### src/rtl/dac_bram_player.sv
// Playback sequencer: loops BRAM words [start_idx, stop_idx) onto a 512-bit AXIS master
// while enable is high, with credit-based read issue and a registered output stage.
module dac_bram_player #(
  parameter int unsigned DATA_W     = 512,
  parameter int unsigned ADDR_W     = 12,
  parameter int unsigned RD_LAT     = 2,
  parameter int unsigned FIFO_DEPTH = 4
) (
  input  logic              aclk,
  input  logic              aresetn,
  input  logic              enable,
  input  logic [31:0]       start_ptr,
  input  logic [31:0]       stop_ptr,
  output logic              bram_en,
  output logic [ADDR_W-1:0] bram_addr,
  input  logic [DATA_W-1:0] bram_dout,
  output logic [DATA_W-1:0] m_axis_tdata,
  output logic              m_axis_tvalid,
  input  logic              m_axis_tready,
  output logic              busy,
  output logic              cfg_err,
  output logic [31:0]       loop_count
);

  localparam int unsigned PW = (FIFO_DEPTH > 1) ? $clog2(FIFO_DEPTH) : 1;
  localparam int unsigned CW = $clog2(FIFO_DEPTH + RD_LAT + 2);

  typedef enum logic [1:0] {IDLE, RUN, DRAIN} state_t;
  state_t state, state_next;

  logic              enable_q;
  logic [ADDR_W-1:0] start_in, stop_in, start_idx, stop_idx, rd_ptr;
  logic [RD_LAT-1:0] vld;
  logic [DATA_W-1:0] mem [FIFO_DEPTH];
  logic [PW-1:0]     wr_idx, rd_idx;
  logic [CW-1:0]     fifo_count, inflight;
  logic              rise, n_ok, running, credit, issue, ret, load, fifo_push, fifo_pop;
  logic              unused_ptr_bits;

  assign start_in        = start_ptr[ADDR_W+5:6];
  assign stop_in         = stop_ptr[ADDR_W+5:6];
  assign unused_ptr_bits = ^{start_ptr[31:ADDR_W+6], start_ptr[5:0], stop_ptr[31:ADDR_W+6], stop_ptr[5:0]};

  always_comb begin
    inflight = CW'(bram_en);
    for (int unsigned i = 0; i < RD_LAT; i++) inflight = inflight + CW'(vld[i]);
  end

  assign rise      = enable & ~enable_q;
  assign n_ok      = stop_in > start_in;
  assign running   = (state == RUN) & enable;
  assign credit    = (fifo_count + inflight) < CW'(FIFO_DEPTH);
  assign issue     = running & credit;
  assign ret       = running & vld[RD_LAT-1];
  assign load      = ~m_axis_tvalid | m_axis_tready;
  assign fifo_pop  = running & load & (fifo_count != '0);
  assign fifo_push = ret & ~(load & (fifo_count == '0));

  always_ff @(posedge aclk or negedge aresetn) begin
    if (!aresetn) state <= IDLE;
    else          state <= state_next;
  end

  always_comb begin
    state_next = state;
    unique case (state)
      IDLE:    if (rise && n_ok) state_next = RUN;
      RUN:     if (!enable) state_next = DRAIN;
      DRAIN:   if ((inflight == '0) && load) state_next = IDLE;
      default: state_next = IDLE;
    endcase
  end

  always_comb begin
    busy = (state != IDLE);
  end

  // enable_q resets high so a level already asserted across reset is not a new start
  always_ff @(posedge aclk or negedge aresetn) begin
    if (!aresetn) begin
      enable_q   <= 1'b1;
      start_idx  <= '0;
      stop_idx   <= '0;
      rd_ptr     <= '0;
      bram_en    <= 1'b0;
      bram_addr  <= '0;
      vld        <= '0;
      cfg_err    <= 1'b0;
      loop_count <= '0;
    end else begin
      enable_q <= enable;
      bram_en  <= issue;
      vld[0]   <= bram_en;
      for (int unsigned i = 1; i < RD_LAT; i++) vld[i] <= vld[i-1];
      if (state == IDLE && rise) begin
        start_idx <= start_in;
        stop_idx  <= stop_in;
        if (n_ok) begin
          rd_ptr     <= start_in;
          loop_count <= '0;
          cfg_err    <= 1'b0;
        end else begin
          cfg_err <= 1'b1;
        end
      end
      if (issue) begin
        bram_addr <= rd_ptr;
        if (rd_ptr == stop_idx - ADDR_W'(1)) begin
          rd_ptr     <= start_idx;
          loop_count <= loop_count + 32'd1;
        end else begin
          rd_ptr <= rd_ptr + ADDR_W'(1);
        end
      end
    end
  end

  // Returned data bypasses the FIFO straight into the output register when it is free
  always_ff @(posedge aclk or negedge aresetn) begin
    if (!aresetn) begin
      m_axis_tvalid <= 1'b0;
      m_axis_tdata  <= '0;
      wr_idx        <= '0;
      rd_idx        <= '0;
      fifo_count    <= '0;
    end else if (running) begin
      if (load) begin
        if (fifo_count != '0) begin
          m_axis_tdata  <= mem[rd_idx];
          m_axis_tvalid <= 1'b1;
        end else if (ret) begin
          m_axis_tdata  <= bram_dout;
          m_axis_tvalid <= 1'b1;
        end else begin
          m_axis_tvalid <= 1'b0;
        end
      end
      if (fifo_push) wr_idx <= (wr_idx == PW'(FIFO_DEPTH - 1)) ? '0 : wr_idx + PW'(1);
      if (fifo_pop)  rd_idx <= (rd_idx == PW'(FIFO_DEPTH - 1)) ? '0 : rd_idx + PW'(1);
      case ({fifo_push, fifo_pop})
        2'b10:   fifo_count <= fifo_count + CW'(1);
        2'b01:   fifo_count <= fifo_count - CW'(1);
        default: fifo_count <= fifo_count;
      endcase
    end else begin
      if (load) m_axis_tvalid <= 1'b0;
      wr_idx     <= '0;
      rd_idx     <= '0;
      fifo_count <= '0;
    end
  end

  always_ff @(posedge aclk) begin
    if (fifo_push) mem[wr_idx] <= bram_dout;
  end

  push_not_full: assert property (@(posedge aclk) disable iff (!aresetn)
    !(fifo_push && (fifo_count == CW'(FIFO_DEPTH))));

endmodule

### config.mk
export PLATFORM = asap7
export DESIGN_NAME = dac_bram_player
export DESIGN_NICKNAME = d
export VERILOG_FILES = /design/src/rtl/dac_bram_player.sv
export SDC_FILE = /design/constraint.sdc
export NUM_CORES = 2
export LEC_CHECK = 0
export BUFFER_PORTS_ARGS = -buffer_cell BUFx3_ASAP7_75t_R
export CAP_MARGIN = 30
export CORE_AREA = 1 1 77.3 77.5
export CORNER = WC
export DETAILED_ROUTE_END_ITERATION = 7
export DIE_AREA = 0 0 78.3 78.5
export PLACE_DENSITY = 0.5
export SYNTH_ARGS = -nofsm -noshare
export SYNTH_HDL_FRONTEND = slang
export SYNTH_SLANG_ARGS = --single-unit
### constraint.sdc
# times in ps, capacitances in fF
create_clock -name aclk -period 746 [get_ports aclk]
set_input_delay 149.2 -clock aclk [delete_from_list [all_inputs] [get_ports aclk]]
set_output_delay 149.2 -clock aclk [all_outputs]
set_load 1 [all_outputs]
==> results_dict.tcl <==
set metrics [dict create \
    dp.cells 15527 \
    fin_cells 16609 \
    numPortBuffers 1099 \
    die_x_um 78.3 \
    dp_hpwl_um 33100 \
    status "complete, no violations" \
    final-seq-area_um2 827 \
    layout.nets 16064 \
    crit_arrival_ps 825 \
    cts_sinks 2655 \
    cp.buffers_inverters 3 \
    drv_cap 0 \
    nFillCells 27653 \
    yosys_register_bits 2655 \
    worstHoldStart "bram_dout[417]" \
    ys_top_cells_by_area "DFFHQNx1 (34%), DFFASRHQNx1 (13%), AO21x1 (13%), OA211x2 (11%), NOR2x1 (10%)" \
    grt_pass1_vias 107712 \
    whs_path_depth 3 \
    power.density_mw_per_mm2 3830 \
    insertion_delay_ps 180 \
    areaGrowthSynthToFinish_pct 15.3 \
    cts_tree "built" \
    cp_slowest_cell "DFFASRHQNx1" \
    vias_per_cell 7.52 \
    power_mw 7.68 \
    slowest_delay_ps 91 \
    route.vias.total 124917 \
    ys_types 41 \
    drc_errors 0 \
    critical_path.startpoint "vld[1]" \
    synth-main-ff-cell "DFFHQNx1" \
    drtIter0Drc 2878 \
    wl_m2_um 21100 \
    num_antenna_cells 0 \
    synth.top_cell.area_share 0.343 \
    ys_warn_count 1 \
    ios 1140 \
    initial_utilization 0.299 \
    cts_root_buf "BUFx16f" \
    cp.required_ps 884 \
    cts.reportedPaths.clkPinSlew_ps 22 \
    async_reset_ff_frac 0.229 \
    synth_area_mm2 0.00174 \
    max_clock_freq_mhz 1450 \
    max_slew_margin 0.00171 \
    cts-resized-gates 0 \
    synth_top_cells_by_count "AO21x1 (2599), NOR2x1 (2069), DFFHQNx1 (2048)" \
    rows 283 \
    grtUsageTotal 0.0905 \
    drt-total-wl_um 48400 \
    cp_cell_sequence "INVx1 > FAx1 > AO211x2 > AND3x1 > OR3x1 > BUFx5 > BUFx3 > AO211x2 > OA211x2" \
    grt_max_degree 92 \
    yosysSeqAreaShare 0.475 \
    grt_pass1_wl_um 69000 \
    crit_path_frequent_cell "AO211x2" \
    routedWlPerCell_um 2.91 \
    yosysMostFrequentCell "AO21x1" \
    reg2reg_depth 9 \
    drv_slew 0 \
    grt-ovfl-total 0 \
    synthCells 13460 \
    fin_ws_ps 58.3 \
    hold_viol_final 0 \
    cp-end-kind "register" \
    min_period_ps 688 \
    min_to "mem[2][417]" \
    syn_avg_cell_area_um2 0.129 \
    drive_gt1_frac 0.278 \
    ir_drop_mv 2.73 \
    reg2reg_from "vld[1]" \
    leakage_nw 26100 \
    coreArea_mm2 0.00583 \
    hold_class "input port to register" \
    dr_wl_m3_um 21800 \
    yosys.area.top_type "DFFHQNx1" \
    die_h_um 78.5 \
    setup_viol 0 \
    dr.pass1.iters 5 \
    multiInputGateArea_um2 763 \
    numCtsBuffers 166 \
    worstPathMaxFanout 20 \
    finClkSkew_ps 16.5 \
    detail-route-antenna-nets 0 \
    tns_ps 0 \
    cts_max_path_buffers 4 \
    post-route-period-util 0.922 \
    final_util 0.344 \
    gp_congestion 0.567 \
    die-area_mm2 0.00615 \
    critPathKind "register to register" \
    rsz0062_at_grt "no" \
    reg2reg_slack_ps 58 \
    htreeDepth 4 \
    path_delay_family "buffers and inverters" \
    worst_slew_pin_slew_ps 319 \
    m4_length_um 4180 \
    r2r_end "rd_ptr[4]" \
    cp-start-kind "register" \
    place_ws_ps 69.9 \
]
how the worst max path moves through the flow:
stage | end | depth (start not counted)
2_1_floorplan | loop_count[30] | 9
3_3_place_gp | rd_ptr[2] | 9
3_5_place_dp | rd_ptr[4] | 9
4_1_cts | rd_ptr[4] | 9
5_1_grt | rd_ptr[4] | 9
6_report | rd_ptr[4] | 9
stage by stage:
step / hold slack (ps) / instance area (um^2)
floorplan: 78.3 / 1770
global placement: 82.0 / 1860
detailed placement: 82.8 / 1860
CTS: 0.00333 / 2010
global route: 17.3 / 2010
finish: 38.3 / 2010
layout make-up:
| cell class | count | area share |
|---|---|---|
| Tie cell | 607 | 0.0132 |
| Inverter | 1622 | 0.0354 |
| Multi-Input combinational cell | 8099 | 0.380 |
| Tap cell | 993 | 0.0144 |
| Clock inverter | 47 | 0.00318 |
| Timing Repair Buffer | 2332 | 0.0986 |
| Clock buffer | 254 | 0.0424 |
| Sequential cell | 2655 | 0.412 |
power by group:
group	switching (mW)	internal (mW)	leakage [nW]
logic	0.461	0.484	16100
registers	0.0691	3.37	8050
clock network	1.25	2.02	1960
total	1.78	5.87	26100
registers in the layout (all words and copies together), names as in the netlist, 3 cells and up:
name / flops
mem: 2048
start_idx: 12
m_axis_tdata: 512
fifo_count: 3
bram_addr: 12
rd_ptr: 12
loop_count: 32
stop_idx: 12
cells by family after synthesis:
group           share of synthesized area
flops                               0.475
other cells                     0.0000251
fa+ha+maj                        0.000268
xor+xnor                          0.00286
simple gates                        0.192
buf+inv                            0.0862
compound gates                      0.243
cell usage in the layout (no fill, tap or decap), types with 4 or more instances in the layout:
cell type	count
AND2x2	23
AND3x1	16
AND4x1	7
AND4x2	4
AND5x1	4
AO211x2	13
AO21x1	2598
AOI21x1	12
BUFx10	16
BUFx16f	17
BUFx2	1009
BUFx24	160
BUFx3	1178
BUFx4	5
BUFx4f	22
BUFx5	65
BUFx6f	106
BUFx8	7
DFFASRHQNx1	607
DFFHQNx1	2048
INVx1	1622
INVx2	4
INVx3	21
INVx4	4
INVx5	5
NAND2x1	1071
NOR2x1	2069
NOR3x1	7
OA211x2	1567
OA21x2	28
OAI21x1	21
OAI22x1	8
OR2x2	20
OR3x1	544
OR4x1	21
OR5x1	7
TIEHIx1	607
XNOR2x2	24
XOR2x2	7
tightest hold or removal path, cell delays in order:
cell	delay [ps]
BUFx2	25
BUFx3	30
AO21x1	31
layer usage:
metal  global-route usage  vias to the layer above
M3                  0.174                     5513
M4                 0.0265                      937
M7                      0                        -
M1                      -                    47794
M6               0.000449                        2
M5                 0.0141                       26
M2                  0.228                    70645
timing repair:
item                      4_1_cts  5_1_grt
hold endpoints to repair     2086        0
setup buffers                   0        0
hold buffers                  781        0
No activity file was read; power rests on OpenSTA's default activity.
